## config.mk

```make
export PLATFORM = asap7
export DESIGN_NAME = score_counter
export DESIGN_NICKNAME = d
export VERILOG_FILES = /design/src/rtl/score_counter.sv
export SDC_FILE = /design/constraint.sdc
export NUM_CORES = 1
export LEC_CHECK = 0
export BUFFER_PORTS_ARGS = -buffer_cell BUFx2_ASAP7_75t_R
export CORE_MARGIN = 1.2
export CORE_UTILIZATION = 30
export CORNER = WC
export DETAILED_ROUTE_END_ITERATION = 10
export SYNTH_ARGS = -nofsm -noshare
export SYNTH_HDL_FRONTEND = slang
export SYNTH_SLANG_ARGS = --single-unit
```

## constraint.sdc

```tcl
# times in ps, capacitances in fF
create_clock -name clk -period 415 [get_ports clk]
set_input_delay 41.5 -clock clk [delete_from_list [all_inputs] [get_ports clk]]
set_output_delay 41.5 -clock clk [all_outputs]
set_load 1 [all_outputs]
```

## src/rtl/score_counter.sv

```systemverilog
// score_counter: packed-BCD game score engine with milestone pulse.
// Counts one point per TICKS_PER_POINT game ticks while a run is active,
// clears on start, freezes on game over and saturates at all nines.
// Optional high-score register is built when SCORE_HIGH_SCORE_EN is defined;
// otherwise o_high_score is tied to zero.
module score_counter #(
  parameter int unsigned NUM_DIGITS      = 4,
  parameter int unsigned TICKS_PER_POINT = 2,
  parameter int unsigned MILESTONE_DIGIT = 2
) (
  input  logic                    clk,
  input  logic                    rst,
  input  logic                    i_game_tick,
  input  logic                    i_game_start,
  input  logic                    i_game_over,
  output logic [4*NUM_DIGITS-1:0] o_score,
  output logic                    o_running,
  output logic                    o_milestone,
  output logic [4*NUM_DIGITS-1:0] o_high_score
);

  localparam int unsigned SCORE_W = 4 * NUM_DIGITS;
  localparam int unsigned PRE_W   = 8;
  localparam logic [SCORE_W-1:0] SCORE_MAX = {NUM_DIGITS{4'h9}};
  localparam logic [PRE_W-1:0]   PRE_LAST  = PRE_W'(TICKS_PER_POINT - 1);

  typedef enum logic [1:0] {
    IDLE    = 2'd0,
    RUNNING = 2'd1,
    OVER    = 2'd2
  } state_t;

  state_t             state;
  state_t             state_next;
  logic [PRE_W-1:0]   prescaler;
  logic [PRE_W-1:0]   prescaler_next;
  logic [SCORE_W-1:0] score_next;
  logic [SCORE_W-1:0] score_inc;
  logic               milestone_next;
  logic               running_next;
  logic               carry;
  logic               carry_into_ms;

  // BCD ripple +1 of the current score; also reports a carry into the milestone digit
  always_comb begin
    score_inc     = o_score;
    carry         = 1'b1;
    carry_into_ms = 1'b0;
    for (int unsigned d = 0; d < NUM_DIGITS; d++) begin
      if (d == MILESTONE_DIGIT) begin
        carry_into_ms = carry;
      end
      if (carry) begin
        if (o_score[4*d +: 4] == 4'd9) begin
          score_inc[4*d +: 4] = 4'd0;
        end else begin
          score_inc[4*d +: 4] = o_score[4*d +: 4] + 4'd1;
          carry               = 1'b0;
        end
      end
    end
  end

  // State register
  always_ff @(posedge clk or posedge rst) begin
    if (rst) begin
      state <= IDLE;
    end else begin
      state <= state_next;
    end
  end

  // Next-state logic; game over beats any simultaneous start while running
  always_comb begin
    state_next = state;
    unique case (state)
      IDLE, OVER: if (i_game_start) state_next = RUNNING;
      RUNNING:    if (i_game_over)  state_next = OVER;
      default:    state_next = IDLE;
    endcase
  end

  // Output/datapath next values: clear on start, count qualified ticks, hold otherwise
  always_comb begin
    score_next     = o_score;
    prescaler_next = prescaler;
    milestone_next = 1'b0;
    running_next   = (state_next == RUNNING);
    unique case (state)
      IDLE, OVER: begin
        if (i_game_start) begin
          score_next     = '0;
          prescaler_next = '0;
        end
      end
      RUNNING: begin
        if (i_game_over) begin
          score_next = o_score;
        end else if (i_game_start) begin
          score_next     = '0;
          prescaler_next = '0;
        end else if (i_game_tick) begin
          if (prescaler == PRE_LAST) begin
            prescaler_next = '0;
            if (o_score != SCORE_MAX) begin
              score_next     = score_inc;
              milestone_next = carry_into_ms;
            end
          end else begin
            prescaler_next = prescaler + PRE_W'(1);
          end
        end
      end
      default: begin
        score_next     = '0;
        prescaler_next = '0;
      end
    endcase
  end

  // Registered outputs and prescaler
  always_ff @(posedge clk or posedge rst) begin
    if (rst) begin
      prescaler   <= '0;
      o_score     <= '0;
      o_running   <= 1'b0;
      o_milestone <= 1'b0;
    end else begin
      prescaler   <= prescaler_next;
      o_score     <= score_next;
      o_running   <= running_next;
      o_milestone <= milestone_next;
    end
  end

`ifdef SCORE_HIGH_SCORE_EN
  // High score captures the frozen score in the first OVER cycle; packed BCD orders like decimal
  always_ff @(posedge clk or posedge rst) begin
    if (rst) begin
      o_high_score <= '0;
    end else if ((state == OVER) && (o_score > o_high_score)) begin
      o_high_score <= o_score;
    end
  end
`else
  assign o_high_score = '0;
`endif

endmodule

```

==> run metrics, run 1 <==
outcome finished, violations left; failing checks negative setup slack; Seq cells post-synth 27; Worst Path Required 470 ps; Clk Latency, worst-skew pair 78 ps; clock share of power 19.7%; Post-synth ARST share 100%; main area contributors after synthesis DFFASRHQNx1, BUFx2, AND3x1, AO21x1, INVx1; worst slack, placed -24.9 ps; setup violators final 16; Area growth, synth to finish 40.0%; maximum buffer depth of the clock tree 2; Multi-input gate area 12.3 sq um; Hold Fails Final Rpt 0; Reg clk slew, reported paths 73 ps; sequential cell area 10.2 sq um; CP startpoint kind register; vias in the first global route 2099; Max-cap violations 0; antenna-violating nets left 0; Max stage delay on crit path 106 ps; critical-path maximum fanout 6; Logic pwr share 52.1%; Overall Power 0.000165 W; first-pass GRT wire length 898 um; Mapped Cells 193; Power Dens Cells 4600 nW/um^2; # clock sinks 27; Synth top area share 40.1%; fin crit share 107%; Hold Path Class in2async; Fin Clk Skew 8.44 ps; Seq/Total Area, Yosys 40.1%; All-Layer GR Usage 5.01%; worst slew pin tran 168 ps; Post-synth top cells DFFASRHQNx1, INVx1, BUFx2; FF-to-FF path depth 6; IO buf count 22; Worst path slowest cell DFFASRHQNx1; Inst Count DP 360; YS warnings 1; 1st-iter DRT viols 50; Die Area 135 sq um; Slew HR 47.6%; GPL Wtd Cong 0.547; fillers 451; Post-route DRC 0; min Tclk post-route 444 ps; critical path class reg2reg; chip height 11.6 um; Mapped Avg Cell Area 0.132 sq um; vias after detailed routing 2080; layout cell share with drive strength beyond 1 46.0%; Final Routed Wirelength 539 um; Setup TNS -222 ps; initial core utilization 31.2%; Core Area 81.8 sq um; pin count of the biggest net entering global routing 16; Critical Path Sink Type register; ANT cells 0; CTS tree done; VDD IR-drop max 0.00146 V; Reg power frac 28.3%; I/O pin count 39; nets@finish 319; Sw Share 38.2%; H-tree levels 1; unrepaired setup endpoints after global routing yes; Synth Cell Area 25.5 sq um; per-cell routed wire length 1.42 um; fin. max-slew vios 0; via/cell ratio 5.49; Die Wd 11.6 um; Final WS setup -28.9 ps; sequence of cells on the critical path NAND2x1 > OR5x1 > AO221x2 > OR5x2 > XNOR2x2 > AND2x2; Sw Pwr 0.0000629 W; post-synth cell types 38; grt ovf 0; final instance area 35.8 sq um; placed inst area 33.8 sq um; total CTS buffers 3; FMAX 2250 MHz; clock root cell BUFx2; final cell count without fillers 379; WP data arrival 499 ps; largest area contributor in the netlist DFFASRHQNx1; Pleak 434 nW; num rows 33; number of detailed-route iterations in the first pass 4; cell internal pwr 0.000101 W; placed wire-length estimate 439 um; top-count cell post-synth DFFASRHQNx1; Synth Flop Type DFFASRHQNx1
[per-stage QoR]
stage,hold slack [ps],util [%]
3_5_place_dp,93.2,41.3
5_1_grt,10.6,43.7
2_1_floorplan,51.4,-
3_3_place_gp,93.0,41.3
6_report,15.8,43.7
4_1_cts,0.329,43.1
[flip-flops by register name (all words and copies together) (netlist names)]
register	cells
o_score	16
prescaler	8
state	2
o_milestone	1
[what timing repair did]
item,4_1_cts,5_1_grt
endpoints found under the hold margin,12,1
pin swaps,18,14
resized for setup,13,2
setup endpoints to repair,19,19
setup buffers,8,6
hold buffers,1,1
[placed cells by master, fill, tap and decap left out, types with 3 or more instances in the layout]
master / count
NOR2x1: 8
BUFx2: 84
BUFx3: 14
OR3x1: 6
TIELOx1: 16
OR4x1: 8
AND4x2: 4
NAND2x1: 4
AND4x1: 3
DFFASRHQNx1: 27
TIEHIx1: 27
INVx1: 21
OAI22x1: 3
INVx2: 4
AND3x1: 15
OA21x2: 7
AO21x1: 11
OAI21x1: 7
BUFx6f: 4
AND2x2: 10
AOI21x1: 3
[logic make-up (layout without fill, tap and decap cells)]
group	Yosys count	count (layout)	synth area share [%]
and+or+nand+nor	72	72	27.3
buffers and inverters	50	129	12.8
AOI/OAI and AO/OA	37	37	16.3
DFF	27	27	40.1
xor gates and xnor gates	5	5	3.20
other	2	43	0.342
[power by group through the flow]
| stage | logic, W | registers [W] | clock network [W] |
|---|---|---|---|
| global placement | 0.0000718 | 0.0000477 | 0 |
| global route | 0.0000905 | 0.0000469 | 0.0000346 |
| finish | 0.0000857 | 0.0000465 | 0.0000324 |
| CTS | 0.0000817 | 0.0000465 | 0.0000331 |
| detailed placement | 0.0000721 | 0.0000477 | 0 |
| floorplan | 0.0000508 | 0.0000505 | 0 |
[routing by layer]
| layer | track usage (%) | share of wire (%) | wire length (um) | vias to the layer above |
|---|---|---|---|---|
| M7 | 0 | 0 | 0 | - |
| M6 | 0 | 0 | 0 | 0 |
| M5 | 1.67 | 4.3 | 23 | 0 |
| M4 | 1.18 | 6.5 | 35 | 33 |
| M3 | 11.2 | 53 | 286 | 95 |
| M2 | 10.1 | 36 | 194 | 1105 |
| M1 | - | - | - | 847 |
[worst max-delay path: cells and delay by family, from the launching register on]
| kind | cells | cell delay [ps] |
|---|---|---|
| AOI/OAI and AO/OA | 1 | 68 |
| and+or+nand+nor | 4 | 200 |
| xor gates and xnor gates | 1 | 46 |
| DFF | 1 | 106 |
[area by class of cell]
type	count	area share [%]
tap	66	5.38
inverter	25	3.22
tie	43	5.26
timing repair buffer	100	21.9
multi-input combinational	114	34.4
sequential	27	28.6
clock buffer	4	1.18
[worst paths after layout]
check / startpoint / to / slack [ps]
max in group asynchronous: rst / o_score[12]$_DFFE_PP0P_ / 267
min in group clk: i_game_start / state[0]$_DFF_PP0_ / 16
min: rst / prescaler[5]$_DFFE_PP0P_ / 16
max reg2reg: prescaler[1]$_DFFE_PP0P_ / o_score[6]$_DFFE_PP0P_ / -29
min reg2reg: o_score[13]$_DFFE_PP0P_ / o_score[13]$_DFFE_PP0P_ / 112
max: prescaler[1]$_DFFE_PP0P_ / o_score[6]$_DFFE_PP0P_ / -29
Power figures use the tool's default switching activity.
==> run 2, diff against run 1 <==
--- a/config.mk
+++ b/config.mk
@@ -5,6 +5,7 @@
 export SDC_FILE = /design/constraint.sdc
 export NUM_CORES = 1
 export LEC_CHECK = 0
+export ABC_AREA = 1
 export BUFFER_PORTS_ARGS = -buffer_cell BUFx2_ASAP7_75t_R
 export CORE_MARGIN = 1.2
 export CORE_UTILIZATION = 30
==> constraint.sdc (replaced) <==
# times in ps, capacitances in fF
create_clock -name clk -period 415 [get_ports clk]
set_input_delay 83 -clock clk [delete_from_list [all_inputs] [get_ports clk]]
set_output_delay 83 -clock clk [all_outputs]
set_load 1 [all_outputs]
==> run 2 against run 1 <==
The run now ends clean. Core utilization is 5.2 points lower. Setup slack better by 34 ps. Critical path depth is 2 higher. Worst hold slack better by 18 ps. Maximum frequency is 8.2% higher. Final cell count is 1.3% lower. Sequential power is 27% higher. Synthesized cell count is 17% higher. Critical endpoint is now o_score[4]$_DFFE_PP0P_. Highest routed layer unchanged.
==> run metrics, run 2 <==
vias in the first global route 1897 (was 2099); worst slack, placed -2.16 ps (was -24.9 ps); Final Routed Wirelength 491 um (was 539 um); largest area contributor in the netlist DFFASRHQNx1 (unchanged); initial core utilization 31.4% (was 31.2%); # clock sinks 27 (unchanged); sequence of cells on the critical path INVx4 > NAND3x2 > AOI21x1 > NOR2x2 > BUFx6f > NAND2x2 > OAI21x1 > OAI21x1 (was NAND2x1 > OR5x1 > AO221x2 > OR5x2 > XNOR2x2 > AND2x2); H-tree levels 1 (unchanged); Final WS setup 4.92 ps (was -28.9 ps); Critical Path Sink Type register (unchanged); Seq cells post-synth 27 (unchanged); CP startpoint kind register (unchanged); Synth Cell Area 29.0 sq um (was 25.5 sq um); top-count cell post-synth NAND2x1 (was DFFASRHQNx1); HP Start i_game_over; grt ovf 0 (unchanged); Mapped Cells 225 (was 193); Reg with most FFs o_score (unchanged); unrepaired setup endpoints after global routing yes (unchanged); placed inst area 34.4 sq um (was 33.8 sq um); Slew HR 41.0% (was 47.6%); Post-route DRC 0 (unchanged); adder-cell share of the synthesized area 0% (unchanged); per-cell routed wire length 1.31 um (was 1.42 um); Area growth, synth to finish 22.5% (was 40.0%); via/cell ratio 5.18 (was 5.49); fin. max-slew vios 0 (unchanged); flop2flop setup slack 5 ps (was -29 ps); Pleak 382 nW (was 434 nW); Worst Path Required 464 ps (was 470 ps); WP data arrival 459 ps (was 499 ps); Post-synth ARST share 100% (unchanged); largest family of logic cells by synthesized area simple AND/OR/NAND/NOR gates (unchanged); Power Dens Cells 5460 nW/um^2 (was 4600 nW/um^2); simple-gate share of the synthesized area 30.4% (was 27.3%); Reg clk slew, reported paths 67 ps (was 73 ps); I/O pin count 39 (unchanged); placed wire-length estimate 406 um (was 439 um); ANT cells 0 (unchanged); worst r2r dst o_score[4]$_DFFE_PP0P_ (was o_score[6]$_DFFE_PP0P_); 1st-iter DRT viols 23 (was 50); chip height 12.2 um (was 11.6 um); Hold Path Class in2reg (was in2async); antenna-violating nets left 0 (unchanged); CTS tree done (unchanged); registers with the most flip-flops o_score: 16 flops, prescaler: 8 flops, state: 2 flops (unchanged); critical-path maximum fanout 6 (unchanged); Seq/Total Area, Yosys 35.2% (was 40.1%); Worst path slowest cell DFFASRHQNx1 (unchanged); YS warnings 1 (unchanged); GPL Wtd Cong 0.519 (was 0.547); Mapped Avg Cell Area 0.129 sq um (was 0.132 sq um); fin crit share 98.8% (was 107%); layout cell share with drive strength beyond 1 34.9% (was 46.0%); FF-to-FF path depth 8 (was 6); nets@finish 310 (was 319); Clk Latency, worst-skew pair 77 ps (was 78 ps); FMAX 2440 MHz (was 2250 MHz); final instance area 35.6 sq um (was 35.8 sq um); outcome finished, final reports clean (was finished, violations left); most used cell, CP OAI21x1; number of detailed-route iterations in the first pass 2 (was 4); post-synthesis xor/xnor area fraction 4.97% (was 3.20%); Max-cap violations 0 (unchanged); Fin Clk Skew 10.8 ps (was 8.44 ps); commonest non-fill, non-tap cell in the layout BUFx2 (unchanged); Reg2Reg Launch Point state[0]$_DFF_PP0_ (was prescaler[1]$_DFFE_PP0P_); total CTS buffers 3 (unchanged); Synth top area share 35.2% (was 40.1%); Max stage delay on crit path 136 ps (was 106 ps); VDD IR-drop max 0.00159 V (was 0.00146 V); Setup TNS 0 ps (was -222 ps); max reg flops 16 (unchanged); Critical Path Stages 8 (was 6); fillers 499 (was 451); Post-synth top cells NAND2x1, DFFASRHQNx1, OAI21x1 (was DFFASRHQNx1, INVx1, BUFx2); # hold bufs at CTS 0 (was 1); first-pass GRT wire length 836 um (was 898 um); post-synthesis compound-gate area fraction 16.3% (about the same); clock root cell BUFx2 (unchanged); post-synth cell types 28 (was 38); All-Layer GR Usage 4.18% (was 5.01%); IO buf count 22 (unchanged); Buffers & Inverters on Critical Path 2 (was 0); setup violators final 0 (was 16); min Tclk post-route 410 ps (was 444 ps); vias after detailed routing 1939 (was 2080); maximum buffer depth of the clock tree 2 (unchanged); Hold Fails Final Rpt 0 (unchanged); Synth Flop Type DFFASRHQNx1 (unchanged); worst slew pin tran 189 ps (was 168 ps); Die Wd 12.2 um (was 11.6 um); worst hold endpoint state[1]$_DFF_PP0_; pin count of the biggest net entering global routing 28 (was 16); Die Area 150 sq um (was 135 sq um); Worst Hold Path Cells 2; main area contributors after synthesis DFFASRHQNx1, OAI21x1, NAND2x1, NOR2x1, XOR2x2 (was DFFASRHQNx1, BUFx2, AND3x1, AO21x1, INVx1); most frequent cells in the layout BUFx2, NAND2x1, OAI21x1, DFFASRHQNx1, TIEHIx1 (was BUFx2, DFFASRHQNx1, TIEHIx1); critical path class reg2reg (unchanged); Crit path max-delay family flip-flops (was simple AND/OR/NAND/NOR gates); num rows 35 (was 33); Core Area 92.4 sq um (was 81.8 sq um)
## run 2: cell count changes in the layout (fill, tap and decap cells not counted), sizes merged, moves of 7 or more
cell,delta
OAI21,+20
BUF,-48
XOR2,+7
OR4,-10
NOR2,+15
NAND2,+34
INV,+12
AO21,-8
## run 2: power by group
| part | leakage (nW) | switching (W) | internal [W] |
|---|---|---|---|
| Combinational | 327 | 0.0000630 | 0.0000464 |
| Sequential | 51.6 | 0.00000695 | 0.0000520 |
| Clock | 3.77 | 0.0000177 | 0.00000769 |
| Total | 382 | 0.0000876 | 0.000106 |
## run 2: kinds of logic after synthesis
| group | count (synthesis) |
|---|---|
| and+or+nand+nor | 89 |
| buffers and inverters | 56 |
| AOI/OAI and AO/OA | 42 |
| DFF | 27 |
| xor gates and xnor gates | 9 |
| other | 2 |
## run 2: how the worst max path moves through the flow
stage / start / end / slack, ps
6_report: state[0]$_DFF_PP0_ / o_score[4]$_DFFE_PP0P_ / 5
5_1_grt: state[0]$_DFF_PP0_ / o_score[9]$_DFFE_PP0P_ / -13
4_1_cts: state[0]$_DFF_PP0_ / o_score[4]$_DFFE_PP0P_ / 1
3_5_place_dp: state[1]$_DFF_PP0_ / o_score[8]$_DFFE_PP0P_ / -2
3_3_place_gp: state[1]$_DFF_PP0_ / o_score[8]$_DFFE_PP0P_ / 6
2_1_floorplan: state[0]$_DFF_PP0_ / o_score[4]$_DFFE_PP0P_ / 13
## run 2: layer usage
metal,wire [um],up-vias,track usage [%]
M3,244,69,8.67
M4,32,25,1.41
M2,191,1049,9.10
M6,0,0,0
M7,0,-,0
M5,22,0,1.10
M1,-,796,-
## run 2: worst reg2reg max path, stage by stage (launching register included)
cell and delay (ps):
DFFASRHQNx1 136, INVx4 29, NAND3x2 28, AOI21x1 36, NOR2x2 38, BUFx6f 38
NAND2x2 37, OAI21x1 27, OAI21x1 15
## run 2: layout make-up
| type | count | area (sq um) | area share, % |
|---|---|---|---|
| tie | 43 | 1.88 | 5.28 |
| sequential | 27 | 10.2 | 28.8 |
| tap | 70 | 2.04 | 5.74 |
| clock buffer | 4 | 0.292 | 0.819 |
| timing repair buffer | 52 | 3.95 | 11.1 |
| inverter | 37 | 1.94 | 5.45 |
| multi-input combinational | 141 | 15.3 | 42.9 |
## run 2: timing repair
action                                  4_1_cts  5_1_grt
resized for setup                             2        4
setup buffers                                 3        3
gates cloned                                  1        0
endpoints found under the setup margin       12       20
pin swaps                                     1        9
## run 2: per-stage QoR
stage                     instances  hold slack (ps)  power, W  utilization, %
after CTS                       371             33.7  0.000194            38.2
after global placement          363              109  0.000162            37.2
final                           374             34.1  0.000194            38.5
after global routing            374             29.6  0.000204            38.5
after floorplan                 266             87.3  0.000147               -
after detailed placement        363              110  0.000163            37.2
